[src/rtl/cpu_pkg.sv]
// cpu_pkg: shared fetch-path constants and the default-width queue entry shape.
package cpu_pkg;
  localparam int CPU_DATA_W = 32;
  localparam int CPU_PC_W   = 32;
  localparam int CPU_EXC_W  = 5;
  localparam logic [CPU_EXC_W-1:0] EXC_NONE = 5'd0;
  localparam logic [CPU_EXC_W-1:0] EXC_ADEL = 5'd4;
  localparam logic [CPU_PC_W-1:0]  BUBBLE_PC = '1;
  typedef struct packed {
    logic [CPU_DATA_W-1:0] data;
    logic [CPU_PC_W-1:0]   pc;
    logic [CPU_EXC_W-1:0]  exc;
  } fetch_entry_t;
endpackage

[src/rtl/fdq_ptr.sv]
// fdq_ptr: modulo-DEPTH wrap-around pointer with increment enable and synchronous clear.
module fdq_ptr #(
  parameter int DEPTH = 2,
  localparam int W = $clog2(DEPTH)
) (
  input  logic         clk,
  input  logic         reset_n,
  input  logic         i_clr,
  input  logic         i_inc,
  output logic [W-1:0] o_ptr
);
  logic [W-1:0] r_ptr;
  always_ff @(posedge clk or negedge reset_n)
    if (!reset_n) r_ptr <= '0;
    else if (i_clr) r_ptr <= '0;
    else if (i_inc) r_ptr <= (r_ptr == W'(DEPTH - 1)) ? '0 : r_ptr + W'(1);
  assign o_ptr = r_ptr;
endmodule

[src/rtl/fetch_decode_queue.sv]
// fetch_decode_queue: DEPTH-entry circular buffer between fetch and decode with
// valid/ready on both sides, synchronous flush and branch-delay-slot tracking.
module fetch_decode_queue #(
  parameter int DATA_W = 32,
  parameter int PC_W   = 32,
  parameter int EXC_W  = 5,
  parameter int DEPTH  = 2,
  parameter logic [PC_W-1:0]  BUBBLE_PC = '1,
  parameter logic [EXC_W-1:0] EXC_ADEL  = EXC_W'(cpu_pkg::EXC_ADEL)
) (
  input  logic              clk,
  input  logic              reset_n,
  input  logic              flush,
  input  logic              in_valid,
  output logic              in_ready,
  input  logic [DATA_W-1:0] in_data,
  input  logic [PC_W-1:0]   in_pc,
  input  logic              in_pc_err,
  output logic              out_valid,
  input  logic              out_ready,
  output logic [DATA_W-1:0] out_data,
  output logic [PC_W-1:0]   out_pc,
  output logic [EXC_W-1:0]  out_exc,
  output logic              out_bd,
  input  logic              dn_is_cti
);
  import cpu_pkg::*;
  localparam int PW = $clog2(DEPTH);
  localparam int CW = $clog2(DEPTH + 1);
  typedef struct packed {
    logic [DATA_W-1:0] data;
    logic [PC_W-1:0]   pc;
    logic [EXC_W-1:0]  exc;
  } entry_t;
  entry_t        r_mem [DEPTH];
  logic [CW-1:0] r_count;
  logic          r_last_cti;
  logic [PW-1:0] w_rd, w_wr;
  logic          w_push, w_pop;
  entry_t        w_head;
  assign in_ready  = r_count != CW'(DEPTH);
  assign out_valid = r_count != '0;
  assign w_push    = in_valid & in_ready & ~flush;
  assign w_pop     = out_valid & out_ready & ~flush;
  fdq_ptr #(.DEPTH(DEPTH)) u_rd_ptr (.clk(clk), .reset_n(reset_n), .i_clr(flush), .i_inc(w_pop), .o_ptr(w_rd));
  fdq_ptr #(.DEPTH(DEPTH)) u_wr_ptr (.clk(clk), .reset_n(reset_n), .i_clr(flush), .i_inc(w_push), .o_ptr(w_wr));
  always_ff @(posedge clk or negedge reset_n)
    if (!reset_n) begin
      r_count    <= '0;
      r_last_cti <= 1'b0;
    end else if (flush) begin
      r_count    <= '0;
      r_last_cti <= 1'b0;
    end else begin
      r_count <= r_count + CW'(w_push) - CW'(w_pop);
      if (w_pop) r_last_cti <= dn_is_cti;
    end
  // Storage is left unreset; every read is masked by out_valid below.
  always_ff @(posedge clk)
    if (w_push) r_mem[w_wr] <= '{data: in_data, pc: in_pc, exc: in_pc_err ? EXC_ADEL : EXC_W'(EXC_NONE)};
  assign w_head   = r_mem[w_rd];
  assign out_data = out_valid ? w_head.data : '0;
  assign out_pc   = out_valid ? w_head.pc : BUBBLE_PC;
  assign out_exc  = out_valid ? w_head.exc : '0;
  assign out_bd   = out_valid & r_last_cti;
endmodule

[config.mk]
export PLATFORM = ihp-sg13g2
export DESIGN_NAME = fetch_decode_queue
export DESIGN_NICKNAME = d
export VERILOG_FILES = /design/src/rtl/cpu_pkg.sv /design/src/rtl/fdq_ptr.sv /design/src/rtl/fetch_decode_queue.sv
export SDC_FILE = /design/constraint.sdc
export NUM_CORES = 1
export LEC_CHECK = 0
export BUFFER_PORTS_ARGS = -buffer_cell sg13g2_buf_2
export CORE_UTILIZATION = 42
export DETAILED_ROUTE_END_ITERATION = 6
export GPL_TIMING_DRIVEN = 0
export HOLD_SLACK_MARGIN = 0.06
export PLACE_DENSITY = 0.76
export SLEW_MARGIN = 40
export SYNTH_ARGS = -nofsm -noshare
export SYNTH_HDL_FRONTEND = slang
export SYNTH_SLANG_ARGS = --single-unit
[constraint.sdc]
create_clock -name clk -period 1.3 [get_ports clk]
set_clock_uncertainty 0.15 [all_clocks]
set_input_delay 0.13 -clock clk [delete_from_list [all_inputs] [get_ports clk]]
set_output_delay 0.13 -clock clk [all_outputs]
set_load 0.005 [all_outputs]
==> parameters.txt, run 1 <==
Parameter                              Value

Synth
  Share of the synthesized area in the top cell type    56.76%
  Flip-flop and latch count after synthesis    135
  Simple logic cell fraction of the synthesized area    12.92%
  Number of instances in the synthesized netlist    536
  Warnings from Yosys    1
  Mean post-synth cell area    21.74 µm²
  Post-synthesis compound-gate area fraction    3.223%
  Leading post-synthesis cells by cell area    sg13g2_dfrbpq_1 (57%), sg13g2_mux2_1 (20%), sg13g2_nand2b_1 (5.2%), sg13g2_nand2_1 (4.1%), sg13g2_a21oi_1 (3.0%)
  Proportion of synthesized area in mux cells    20.40%
  Dominant register cell in the synthesized netlist    sg13g2_dfrbpq_1
  XOR/XNOR share of the synthesized area    0.1246%
  Number of distinct library cell variants in the gate-level netlist after synthesis    25
  Sequential area share after synthesis    56.76%
  Cell type with the largest total area after synthesis    sg13g2_dfrbpq_1
  Largest family of logic cells by synthesized area    multiplexers
  Summed instance area of the synthesized netlist    11650 µm²

Worst setup path
  Kind of critical path    reg -> out
  Maximum fanout along the worst path    8
  Startpoint kind of the worst setup timing path    register
  Setup slack of the worst register-to-register path    -0.04 ns
  R2R Path End    r_mem[0][10]$_DFFE_PP_
  Critical Path RT    1.02 ns
  Length in cells of the worst reg-to-reg path    9
  Arrival time at the worst endpoint    1.18 ns
  Worst flop-to-flop path startpoint    r_count[1]$_DFF_PN0_
  Crit path capture type    output port

Final layout
  Fin nets    1076
  FF+latch area    6619 µm²
  Area delta synth->final    69.29%
  Layout filler cell count    1058
  Most frequent standard cell in the layout excluding fill and tap cells    sg13g2_buf_2
  Multi-input gate area in the final layout    4521 µm²
  Number of non-filler instances in the completed layout    1010
  Final Core Density    73.07%
  Ratio of cells with drive above 1 in the final layout    34.36%
  # diodes    0
  Most used cells in the layout excluding fill and tap cells    sg13g2_buf_2 (140), sg13g2_dfrbpq_1 (132), sg13g2_mux2_1 (131), sg13g2_tiehi (130), sg13g2_buf_8 (71)

STA
  Max Transition Viols Final    0
  Headroom to the max-slew limit    92.96%
  Tightest Pin Transition    0.1765 ns
  PnR worst setup slack    -0.1645 ns
  Peak clock frequency supported by timing    682.8 MHz
  Final-layout setup total negative slack    -7.248 ns
  Final critical path time including I/O delays and setup    1.465 ns
  Final number of hold-violating endpoints    0
  Share of the clock period used by the worst path after layout    112.7%
  Unrepaired setup endpoints after global routing    yes
  Final setup violation count    68
  Max-fanout violation count    1

Die
  Width of the die    201.6 µm
  Top Ports    143
  Vertical extent of the die    201.6 µm
  Effective utilization at floorplan    43.16%
  Floorplan core area    26990 µm²
  Well Taps    0
  Die Area    40630 µm²
  Cell row count    43

GRT
  GRT overflow    0
  Via count of the first global-routing pass    5464
  Pin count of the biggest net entering global routing    17
  Number of antenna violations at the first check in global routing    0
  Overall routing resource usage    8.858%
  Wire length of the first global-routing pass    39910 µm

Place
  Number of buffer cells added on primary ports    135
  Half-perimeter wire length after placement    18370 µm
  Placed insts    837
  Gp weighted congestion    0.5355
  Worst slack after detailed placement    -0.8242 ns

Pwr
  Power Total    14960 µW
  Pwr dens    758.4 nW/µm²
  Leakage power total    0.7025 µW
  Worst vdd ir    0.02268 V

Clocking
  Clock insertion delay at the later pin of the skew report    0.37 ns
  Sink Count    135
  Clock tree root buffer cell    sg13g2_buf_8
  Maximum level of the CTS H-tree    5
  CTS tree    done
  CTS buffer count    49
  Worst-path clk slew    0.03 ns
  Deepest clock path buffer count    3

Min path
  Launch instance of the worst min-delay path    in_valid
  Hold Crit Endpoint    r_count[1]$_DFF_PN0_
  Worst hold-check path type    in -> reg
  Cell count of the worst hold path    5

Routing
  Ratio of routed vias to standard cells    5.143
  Antenna Violating Nets Remaining    0
  Detailed-route via count    5194
  DRC    0
  Wire per inst    28.91 µm
  Number of design-rule violations left by the first detailed-router iteration    250
  First-pass detailed-route iteration total    4
  Wire length reported by the detailed router    29200 µm

Status
  Outcome    finished with violations
  Failing checks    fanout limit, setup timing

Run
  Max-cap violations    0
## critical path, cell delays in order, from the launching register on
cell             delay [ns]
sg13g2_dfrbpq_2        0.21
sg13g2_buf_8           0.09
sg13g2_buf_16          0.08
sg13g2_buf_16          0.07
sg13g2_buf_16          0.07
sg13g2_nand2b_1        0.08
sg13g2_nand3_1         0.11
sg13g2_buf_2           0.11
## registers in the layout, summed over array words and instances, names as in the netlist
register	flops
r_last_cti	1
u_rd_ptr.o_ptr	1
r_mem	130
u_wr_ptr.o_ptr	1
r_count	2
## Yosys cell counts, types with 2 or more instances
| cell | count |
|---|---|
| sg13g2_nand2b_1 | 67 |
| sg13g2_nand2_1 | 66 |
| sg13g2_buf_1 | 23 |
| sg13g2_nor2_1 | 3 |
| sg13g2_dfrbpq_1 | 135 |
| sg13g2_and2_1 | 2 |
| sg13g2_nand3b_1 | 2 |
| sg13g2_buf_16 | 6 |
| sg13g2_o21ai_1 | 2 |
| sg13g2_mux2_1 | 131 |
| sg13g2_inv_2 | 2 |
| sg13g2_nand3_1 | 34 |
| sg13g2_a21oi_1 | 38 |
| sg13g2_buf_8 | 9 |
| sg13g2_buf_2 | 6 |
## layer usage
| metal | up-vias | track usage (%) | wire length (µm) |
|---|---|---|---|
| Metal1 | 2754 | - | - |
| Metal2 | 2377 | 22.74 | 16780 |
| Metal3 | 61 | 13.62 | 12120 |
| Metal4 | 2 | 0 | 285 |
| Metal5 | - | 0 | 14 |
## worst max path at each step
stage                                from                      to  slack (ns)  cells after the start
6_report       u_rd_ptr.o_ptr$_DFFE_PN0P_              out_pc[27]       -0.16                      7
5_1_grt        u_rd_ptr.o_ptr$_DFFE_PN0P_              out_pc[27]       -0.26                      7
3_3_place_gp   u_rd_ptr.o_ptr$_DFFE_PN0P_              out_pc[26]       -0.14                      6
2_1_floorplan        r_count[1]$_DFF_PN0_  r_mem[1][16]$_DFFE_PP_        0.15                      7
4_1_cts              r_count[0]$_DFF_PN0_              out_pc[26]       -0.17                      8
3_5_place_dp         r_count[1]$_DFF_PN0_  r_mem[1][33]$_DFFE_PP_       -0.82                      9
## report_power, final
| part | switching [µW] | internal [µW] |
|---|---|---|
| Combinational | 877 | 1610 |
| Clock | 1560 | 3660 |
| Sequential | 385 | 6870 |
## what timing repair did
| item | CTS | global route |
|---|---|---|
| gates resized for setup | 185 | 115 |
| endpoints found under the hold margin | 140 | 1 |
| endpoints found under the setup margin | 187 | 174 |
| pin swaps | 22 | 35 |
| setup buffers | 24 | 32 |
| hold buffers | 71 | 1 |
## cells by family (layout without fill, tap and decap cells)
kind of cell | Yosys count | in the layout
and+or+nand+nor | 177 | 177
AOI/OAI and AO/OA | 41 | 41
muxes | 131 | 131
other | 2 | 134
DFF | 135 | 135
xor gates and xnor gates | 1 | 1
buffers and inverters | 49 | 391
## through the flow
stage	instance area [µm²]	hold slack [ns]
6_report	19730	0.1268
3_5_place_dp	14080	0.1554
2_1_floorplan	12610	0.07701
3_3_place_gp	13830	0.1378
5_1_grt	19730	0.1062
4_1_cts	18430	0.1447
## area by class of cell
class	count	share of cell area (%)
inverter	4	0.2943
buffer	37	5.758
clock buffer	49	7.625
clock inverter	7	0.1932
multi-input combinational	350	22.92
sequential	135	33.55
timing repair buffer	294	24.72
tie	134	4.930
Power figures use the tool's default switching activity.
==> run 2: changes to the inputs <==
--- a/config.mk
+++ b/config.mk
@@ -14,4 +14,5 @@
 export SLEW_MARGIN = 40
 export SYNTH_ARGS = -nofsm -noshare
 export SYNTH_HDL_FRONTEND = slang
+export SYNTH_HIERARCHICAL = 1
 export SYNTH_SLANG_ARGS = --single-unit
==> run 2 against run 1 <==
The flow still finishes with violations (fanout limit, setup timing). Via count decreased by 2.1%. Register-to-register slack got worse by 0.09 ns. Clock power about the same. Non-clock buffer count decreased by 16. Die area about the same. Count of clock-buffer cells in the layout unchanged. Cell area decreased by 4.1%. Flip-flop and latch count unchanged.
==> parameters.txt, run 2 <==
Parameter                              Value

STA
  Final setup violation count    192 (was 68)
  Worst hold slack across all endpoints    0.1402 ns (was 0.1268 ns)
  Final number of hold-violating endpoints    0 (unchanged)
  Final critical path time including I/O delays and setup    1.458 ns (was 1.465 ns)
  Unrepaired setup endpoints after global routing    yes (unchanged)
  Headroom to the max-slew limit    93.07% (was 92.96%)
  Max-fanout violation count    1 (unchanged)
  PnR worst setup slack    -0.1581 ns (was -0.1645 ns)
  Tightest Pin Transition    0.1736 ns (was 0.1765 ns)
  Share of the clock period used by the worst path after layout    112.2% (was 112.7%)
  Max Transition Viols Final    0 (unchanged)
  Peak clock frequency supported by timing    685.8 MHz (was 682.8 MHz)

Worst setup path
  Most frequent CP cell    sg13g2_buf_8 (was sg13g2_buf_16)
  Crit path capture type    output port (unchanged)
  Critical path cell sequence    buf_8 -> buf_16 -> buf_8 -> buf_8 -> nand2_1 -> a21oi_1 -> buf_2 (was buf_8 -> buf_16 -> buf_16 -> buf_16 -> nand2b_1 -> nand3_1 -> buf_2)
  Maximum fanout along the worst path    8 (unchanged)
  Critical Path RT    1.02 ns (about the same)
  Maximum single-stage delay on the critical path    0.20 ns (was 0.21 ns)
  Kind of critical path    reg -> out (unchanged)
  Instance count on the critical path    7 (unchanged)
  Arrival time at the worst endpoint    1.18 ns (about the same)
  Top cell family by delay on the critical path    buffers and inverters (unchanged)
  Worst flop-to-flop path startpoint    r_count[0]$_DFF_PN0_ (was r_count[1]$_DFF_PN0_)
  CP max stage cell    sg13g2_dfrbpq_2 (unchanged)
  Setup slack of the worst register-to-register path    -0.13 ns (was -0.04 ns)
  Startpoint kind of the worst setup timing path    register (unchanged)
  Length in cells of the worst reg-to-reg path    12 (was 9)
  CP Buf/Inv Count    5 (unchanged)
  R2R Path End    r_mem[1][61]$_DFFE_PP_ (was r_mem[0][10]$_DFFE_PP_)

Synth
  Post-synthesis compound-gate area fraction    3.065% (was 3.223%)
  Proportion of synthesized area in mux cells    20.38% (was 20.40%)
  Simple logic cell fraction of the synthesized area    13.01% (was 12.92%)
  Summed instance area of the synthesized netlist    11660 µm² (was 11650 µm²)
  XOR/XNOR share of the synthesized area    0.2489% (was 0.1246%)
  Flip-flop and latch count after synthesis    135 (unchanged)
  Leading post-synthesis cells by cell area    sg13g2_dfrbpq_1 (57%), sg13g2_mux2_1 (20%), sg13g2_nand2b_1 (5.2%), sg13g2_nand2_1 (4.1%), sg13g2_a21oi_1 (2.9%) (was sg13g2_dfrbpq_1 (57%), sg13g2_mux2_1 (20%), sg13g2_nand2b_1 (5.2%), sg13g2_nand2_1 (4.1%), sg13g2_a21oi_1 (3.0%))
  Synth top cells by count    sg13g2_dfrbpq_1 (135), sg13g2_mux2_1 (131), sg13g2_nand2b_1 (67) (unchanged)
  Sequential area share after synthesis    56.71% (was 56.76%)
  Dominant register cell in the synthesized netlist    sg13g2_dfrbpq_1 (unchanged)
  Warnings from Yosys    5 (was 1)
  Cell type with the largest total area after synthesis    sg13g2_dfrbpq_1 (unchanged)
  Share of the synthesized area in the top cell type    56.71% (was 56.76%)
  Mean post-synth cell area    21.72 µm² (was 21.74 µm²)
  Number of instances in the synthesized netlist    537 (was 536)
  Number of distinct library cell variants in the gate-level netlist after synthesis    25 (unchanged)
  Most frequent cell after synthesis    sg13g2_dfrbpq_1 (unchanged)
  Largest family of logic cells by synthesized area    multiplexers (unchanged)

GRT
  Wire length of the first global-routing pass    39670 µm (was 39910 µm)
  Via count of the first global-routing pass    5470 (was 5464)
  Pin count of the biggest net entering global routing    17 (unchanged)
  GRT overflow    0 (unchanged)
  Number of antenna violations at the first check in global routing    0 (unchanged)
  Overall routing resource usage    8.549% (was 8.858%)

Clocking
  Deepest clock path buffer count    3 (unchanged)
  Maximum level of the CTS H-tree    5 (unchanged)
  Clock insertion delay at the later pin of the skew report    0.36 ns (was 0.37 ns)
  Sink Count    135 (unchanged)
  Worst-path clk slew    0.03 ns (about the same)
  Clock tree root buffer cell    sg13g2_buf_8 (unchanged)
  CTS tree    done (unchanged)
  CTS buffer count    49 (unchanged)

Min path
  Worst hold-check path type    in -> reg (unchanged)
  Cell count of the worst hold path    3 (was 5)
  Hold Crit Endpoint    u_wr_ptr/o_ptr$_DFFE_PN0P_ (was r_count[1]$_DFF_PN0_)
  Launch instance of the worst min-delay path    flush (was in_valid)

Die
  Die Area    40660 µm² (was 40630 µm²)
  Cell row count    43 (unchanged)
  Floorplan core area    26990 µm² (unchanged)
  Width of the die    201.6 µm (about the same)
  Well Taps    0 (unchanged)
  Effective utilization at floorplan    43.20% (was 43.16%)
  Vertical extent of the die    201.6 µm (about the same)
  Top Ports    143 (unchanged)

Final layout
  Final Core Density    70.05% (was 73.07%)
  Most used cells in the layout excluding fill and tap cells    sg13g2_buf_2 (149), sg13g2_dfrbpq_1 (133), sg13g2_mux2_1 (131), sg13g2_tiehi (130), sg13g2_buf_8 (72) (was sg13g2_buf_2 (140), sg13g2_dfrbpq_1 (132), sg13g2_mux2_1 (131), sg13g2_tiehi (130), sg13g2_buf_8 (71))
  Area delta synth->final    62.13% (was 69.29%)
  Top reg by flops    r_mem (unchanged)
  Registers with the highest flip-flop counts    r_mem: 130 flops, r_count: 2 flops (unchanged)
  Fin nets    1061 (was 1076)
  Ratio of cells with drive above 1 in the final layout    31.96% (was 34.36%)
  Most frequent standard cell in the layout excluding fill and tap cells    sg13g2_buf_2 (unchanged)
  # diodes    0 (unchanged)
  Flip-flop count of the largest register after layout    130 (unchanged)

Routing
  Wire length reported by the detailed router    26920 µm (was 29200 µm)
  Detailed-route via count    5085 (was 5194)
  DRC    0 (unchanged)
  Antenna Violating Nets Remaining    0 (unchanged)
  Ratio of routed vias to standard cells    5.111 (was 5.143)
  Number of design-rule violations left by the first detailed-router iteration    208 (was 250)
  Wire per inst    27.05 µm (was 28.91 µm)
  First-pass detailed-route iteration total    4 (unchanged)

Run
  Max-cap violations    0 (unchanged)

Status
  Failing checks    fanout limit, setup timing (unchanged)
  Outcome    finished with violations (unchanged)

Pwr
  Leakage power total    0.7360 µW (was 0.7025 µW)
  Pwr dens    780.8 nW/µm² (was 758.4 nW/µm²)
  Worst vdd ir    0.008271 V (was 0.02268 V)

Place
  Number of buffer cells added on primary ports    136 (was 135)
  Gp weighted congestion    0.5433 (was 0.5355)
  Half-perimeter wire length after placement    17490 µm (was 18370 µm)
[run 2: cell families after synthesis]
kind of cell              count (synthesis)
AOI/OAI and AO/OA                        39
xor gates and xnor gates                  2
buffers and inverters                    49
DFF                                     135
muxes                                   131
other                                     2
and+or+nand+nor                         179
[run 2: through the flow]
stage	cells	worst slack, ns	instance area, µm²	setup TNS (ns)	power [µW]
floorplan	669	0.1537	12620	0	8403
global placement	805	-0.1025	13850	-1.836	8907
detailed placement	839	-0.7741	14100	-71.65	8995
CTS	984	-0.1658	18340	-12.00	14640
global route	995	-0.2274	18910	-31.64	15260
finish	995	-0.1581	18910	-17.70	14760
[run 2: how the worst max path moves through the flow]
stage                                           from                     end
after floorplan                 r_count[1]$_DFF_PN0_  r_mem[1][16]$_DFFE_PP_
after global routing      u_rd_ptr/o_ptr$_DFFE_PN0P_            out_data[25]
after global placement    u_rd_ptr/o_ptr$_DFFE_PN0P_               out_pc[3]
after CTS                 u_rd_ptr/o_ptr$_DFFE_PN0P_               out_pc[3]
final                     u_rd_ptr/o_ptr$_DFFE_PN0P_            out_data[25]
after detailed placement        r_count[1]$_DFF_PN0_  r_mem[1][56]$_DFFE_PP_
[run 2: power breakdown]
| part | total, µW | internal, µW | switching [µW] |
|---|---|---|---|
| Clock | 5190 | 3660 | 1530 |
| Combinational | 2140 | 1390 | 750 |
| Sequential | 7440 | 7050 | 387 |
| Total | 14800 | 12100 | 2670 |
[run 2: cell type report]
cell class / count / area (µm²)
Multi-Input combinational cell: 351 / 4433
Fill cell: 1078 / 8085
Buffer: 43 / 1076
Tie cell: 134 / 972.5
Inverter: 4 / 56.25
Timing Repair Buffer: 272 / 4213
Clock inverter: 7 / 38.10
Clock buffer: 49 / 1504
Sequential cell: 135 / 6617
[run 2: routing by layer]
| metal | global-route usage [%] | up-vias | routed length, µm |
|---|---|---|---|
| Metal2 | 21.80 | 2315 | 15300 |
| Metal3 | 13.33 | 54 | 11400 |
| Metal5 | 0 | - | 0 |
| Metal1 | - | 2716 | - |
| Metal4 | 0 | 0 | 209 |
[run 2: worst register-to-register path, delay by kind of cell (launching register included)]
| family | cells | stage delay, ns |
|---|---|---|
| buffers and inverters | 9 | 0.69 |
| DFF | 1 | 0.18 |
| muxes | 1 | 0.16 |
| and+or+nand+nor | 2 | 0.13 |
[run 2: repair_timing]
| action | CTS | global route |
|---|---|---|
| endpoints found under the hold margin | 140 | 0 |
| gates resized for setup | 170 | 59 |
| hold buffers | 71 | 0 |
| setup endpoints to repair | 187 | 191 |
| pin swaps | 16 | 10 |
| setup buffers | 20 | 13 |
==> run 3: changes to the inputs <==
--- a/config.mk
+++ b/config.mk
@@ -5,12 +5,13 @@
 export SDC_FILE = /design/constraint.sdc
 export NUM_CORES = 1
 export LEC_CHECK = 0
+export ABC_AREA = 1
 export BUFFER_PORTS_ARGS = -buffer_cell sg13g2_buf_2
 export CORE_UTILIZATION = 42
 export DETAILED_ROUTE_END_ITERATION = 6
 export GPL_TIMING_DRIVEN = 0
 export HOLD_SLACK_MARGIN = 0.06
-export PLACE_DENSITY = 0.76
+export PLACE_DENSITY = 0.75
 export SLEW_MARGIN = 40
 export SYNTH_ARGS = -nofsm -noshare
 export SYNTH_HDL_FRONTEND = slang
==> run 3 against run 2 <==
The flow still finishes with violations (fanout limit, setup timing). Count of clock-buffer cells in the layout unchanged. Sequential share of layout area decreased by 4.3 points. Highest routed layer is now Metal5. Critical path type is now reg -> reg. Total power increased by 3.2%. Sequential power decreased by 2%. Via count increased by 32%.
==> parameters.txt, run 3 <==
Parameter                              Value

Status
  Outcome    finished with violations (unchanged)
  Failing checks    fanout limit, setup timing (unchanged)

Worst setup path
  R2R Path End    r_mem[1][59]$_DFFE_PP_ (was r_mem[1][61]$_DFFE_PP_)
  Capture point of the critical path    r_mem[1][59]$_DFFE_PP_ (was out_data[25])
  Crit path capture type    register (was output port)
  Startpoint kind of the worst setup timing path    register (unchanged)
  Setup slack of the worst register-to-register path    -0.23 ns (was -0.13 ns)
  Worst flop-to-flop path startpoint    r_count[0]$_DFF_PN0_ (unchanged)
  Arrival time at the worst endpoint    1.60 ns (was 1.18 ns)
  Length in cells of the worst reg-to-reg path    14 (was 12)
  Timing startpoint of the critical path    r_count[0]$_DFF_PN0_ (was u_rd_ptr/o_ptr$_DFFE_PN0P_)
  Critical Path RT    1.37 ns (was 1.02 ns)
  Kind of critical path    reg -> reg (was reg -> out)
  Maximum fanout along the worst path    8 (unchanged)

Clocking
  Maximum level of the CTS H-tree    5 (unchanged)
  CTS tree    done (unchanged)
  Sink Count    135 (unchanged)
  Deepest clock path buffer count    3 (unchanged)
  Worst-path clk slew    0.03 ns (about the same)
  Clock tree root buffer cell    sg13g2_buf_8 (unchanged)
  CTS buffer count    49 (unchanged)
  Clock insertion delay at the later pin of the skew report    0.37 ns (was 0.36 ns)

Routing
  Detailed-route via count    6694 (was 5085)
  Antenna Violating Nets Remaining    0 (unchanged)
  DRC    0 (unchanged)
  Number of design-rule violations left by the first detailed-router iteration    397 (was 208)
  Ratio of routed vias to standard cells    5.288 (was 5.111)
  Wire length reported by the detailed router    33840 µm (was 26920 µm)
  First-pass detailed-route iteration total    5 (was 4)
  Wire per inst    26.73 µm (was 27.05 µm)

Die
  Cell row count    44 (was 43)
  Width of the die    205.1 µm (was 201.6 µm)
  Well Taps    0 (unchanged)
  Floorplan core area    28180 µm² (was 26990 µm²)
  Effective utilization at floorplan    43.10% (was 43.20%)
  Top Ports    143 (unchanged)
  Die Area    42050 µm² (was 40660 µm²)
  Vertical extent of the die    205.1 µm (was 201.6 µm)

STA
  Max Transition Viols Final    0 (unchanged)
  Final-layout setup total negative slack    -25.83 ns (was -17.70 ns)
  Unrepaired setup endpoints after global routing    yes (unchanged)
  Final critical path time including I/O delays and setup    1.530 ns (was 1.458 ns)
  Tightest Pin Transition    0.2062 ns (was 0.1736 ns)
  Final setup violation count    197 (was 192)
  Headroom to the max-slew limit    91.77% (was 93.07%)
  Peak clock frequency supported by timing    653.5 MHz (was 685.8 MHz)
  Max-fanout violation count    1 (unchanged)
  Share of the clock period used by the worst path after layout    117.7% (was 112.2%)
  Final number of hold-violating endpoints    0 (unchanged)
  PnR worst setup slack    -0.2301 ns (was -0.1581 ns)

Final layout
  Layout filler cell count    1026 (was 1078)
  Registers with the highest flip-flop counts    r_mem: 130 flops, r_count: 2 flops (unchanged)
  Most used cells in the layout excluding fill and tap cells    sg13g2_o21ai_1 (164), sg13g2_buf_2 (149), sg13g2_dfrbpq_1 (132), sg13g2_tiehi (130), sg13g2_nand2_1 (125) (was sg13g2_buf_2 (149), sg13g2_dfrbpq_1 (133), sg13g2_mux2_1 (131), sg13g2_tiehi (130), sg13g2_buf_8 (72))
  Number of non-filler instances in the completed layout    1266 (was 995)
  Area delta synth->final    77.80% (was 62.13%)
  Top reg by flops    r_mem (unchanged)
  FF+latch area    6619 µm² (was 6617 µm²)
  Fin nets    1332 (was 1061)
  Flip-flop count of the largest register after layout    130 (unchanged)
  Most frequent standard cell in the layout excluding fill and tap cells    sg13g2_o21ai_1 (was sg13g2_buf_2)
  Ratio of cells with drive above 1 in the final layout    35.15% (was 31.96%)
  # diodes    0 (unchanged)
  Multi-input gate area in the final layout    4208 µm² (was 4433 µm²)

GRT
  Wire length of the first global-routing pass    50080 µm (was 39670 µm)
  Via count of the first global-routing pass    6918 (was 5470)
  Number of antenna violations at the first check in global routing    0 (unchanged)
  Overall routing resource usage    10.51% (was 8.549%)
  GRT overflow    0 (unchanged)
  Pin count of the biggest net entering global routing    17 (unchanged)

Place
  Number of buffer cells added on primary ports    138 (was 136)
  Worst slack after detailed placement    -0.7453 ns (was -0.7741 ns)
  Placed insts    1077 (was 839)
  Half-perimeter wire length after placement    20690 µm (was 17490 µm)
  Gp weighted congestion    0.5275 (was 0.5433)

Synth
  Dominant register cell in the synthesized netlist    sg13g2_dfrbpq_1 (unchanged)
  Leading post-synthesis cells by cell area    sg13g2_dfrbpq_1 (54%), sg13g2_o21ai_1 (12%), sg13g2_nand2_1 (12%), sg13g2_buf_16 (5.2%), sg13g2_inv_1 (4.8%) (was sg13g2_dfrbpq_1 (57%), sg13g2_mux2_1 (20%), sg13g2_nand2b_1 (5.2%), sg13g2_nand2_1 (4.1%), sg13g2_a21oi_1 (2.9%))
  Synth top cells by count    sg13g2_nand2_1 (203), sg13g2_o21ai_1 (164), sg13g2_dfrbpq_1 (135) (was sg13g2_dfrbpq_1 (135), sg13g2_mux2_1 (131), sg13g2_nand2b_1 (67))
  Mean post-synth cell area    16.02 µm² (was 21.72 µm²)
  Number of distinct library cell variants in the gate-level netlist after synthesis    22 (was 25)
  Flip-flop and latch count after synthesis    135 (unchanged)
  Number of instances in the synthesized netlist    758 (was 537)
  Warnings from Yosys    5 (unchanged)
  Summed instance area of the synthesized netlist    12150 µm² (was 11660 µm²)
  Share of the synthesized area in the top cell type    54.45% (was 56.71%)
  Most frequent cell after synthesis    sg13g2_nand2_1 (was sg13g2_dfrbpq_1)
  Sequential area share after synthesis    54.45% (was 56.71%)
  Cell type with the largest total area after synthesis    sg13g2_dfrbpq_1 (unchanged)

Run
  Max-cap violations    0 (unchanged)

Pwr
  Worst vdd ir    0.01064 V (was 0.008271 V)
  Leakage power total    0.6934 µW (was 0.7360 µW)
  Pwr dens    705.5 nW/µm² (was 780.8 nW/µm²)

Min path
  Worst hold-check path type    reg -> reg (was in -> reg)
[run 3: changes by cell type after synthesis, moves of 4 or more]
cell / delta
sg13g2_nor2_2: +4
sg13g2_buf_16: +8
sg13g2_inv_1: +103
sg13g2_o21ai_1: +163
sg13g2_mux2_1: -131
sg13g2_nand2_1: +137
sg13g2_nand2b_1: -67
sg13g2_nand2_2: +8
[run 3: worst min path at each step]
stage / from / end / cells after the start / slack, ns
after floorplan: flush / r_count[0]$_DFF_PN0_ / 1 / 0.04
after global placement: r_mem[1][23]$_DFFE_PP_ / r_mem[1][23]$_DFFE_PP_ / 2 / 0.13
after detailed placement: r_mem[0][13]$_DFFE_PP_ / r_mem[0][13]$_DFFE_PP_ / 2 / 0.13
final: r_mem[0][20]$_DFFE_PP_ / r_mem[0][20]$_DFFE_PP_ / 2 / 0.14
after CTS: in_valid / r_mem[1][51]$_DFFE_PP_ / 8 / 0.09
after global routing: r_mem[0][39]$_DFFE_PP_ / r_mem[0][39]$_DFFE_PP_ / 2 / 0.15
[run 3: repair_timing]
action / 4_1_cts / 5_1_grt
pin swaps: 35 / 43
setup buffers: 63 / 23
hold endpoints to repair: 140 / 0
setup endpoints to repair: 195 / 196
hold buffers: 70 / 0
gates resized for setup: 344 / 98
[run 3: routing by layer]
metal | part of all wire, % | vias to the layer above | routed length [µm] | track usage, %
Metal5 | 0.021 | - | 7 | 0
Metal4 | 4.6 | 2 | 1551 | 0.4452
Metal3 | 39 | 228 | 13210 | 14.73
Metal2 | 56 | 3061 | 19070 | 28.45
Metal1 | - | 3403 | - | -
[run 3: kinds of logic (layout without fill, tap and decap cells)]
kind of cell / count (synthesis) / count (layout) / synth area share (%)
other: 2 / 134 / 0.1195
flip-flops: 135 / 135 / 54.45
AND/OR/NAND/NOR: 258 / 258 / 16.46
AO/OA/AOI/OAI: 198 / 198 / 14.79
XOR/XNOR: 1 / 1 / 0.1195
buffers and inverters: 164 / 540 / 14.06
[run 3: report_power, final]
group / switching [µW] / total [µW] / internal [µW]
registers: 402 / 7300 / 6900
clock network: 1580 / 5250 / 3660
logic: 1170 / 2690 / 1520
[run 3: metrics by stage]
stage	power (µW)	hold slack [ns]	util (%)	cell area (µm²)
floorplan	8135	0.03872	-	13100
global placement	8674	0.1255	50.94	14360
detailed placement	8814	0.1310	52.20	14710
CTS	14940	0.08841	73.96	20840
global route	15750	0.1457	76.63	21600
finish	15240	0.1358	76.63	21600
[run 3: layout make-up]
| class | instances | area share (%) |
|---|---|---|
| Clock inverter | 7 | 0.1764 |
| Inverter | 109 | 2.991 |
| Buffer | 44 | 6.528 |
| Multi-Input combinational cell | 457 | 19.48 |
| Tie cell | 134 | 4.503 |
| Timing Repair Buffer | 331 | 28.70 |
| Clock buffer | 49 | 6.965 |
| Sequential cell | 135 | 30.65 |
[run 3: critical path, cell delays in order, from the launching register on]
cell	delay, ns
sg13g2_dfrbpq_2	0.19
sg13g2_buf_2	0.08
sg13g2_buf_8	0.07
sg13g2_inv_8	0.02
sg13g2_nand2_2	0.04
sg13g2_nand2_2	0.06
sg13g2_nor2_2	0.10
sg13g2_nand2_2	0.07
sg13g2_buf_8	0.09
sg13g2_buf_16	0.07
sg13g2_buf_16	0.08
sg13g2_buf_16	0.08
sg13g2_buf_16	0.07
sg13g2_buf_16	0.07
sg13g2_o21ai_1	0.13
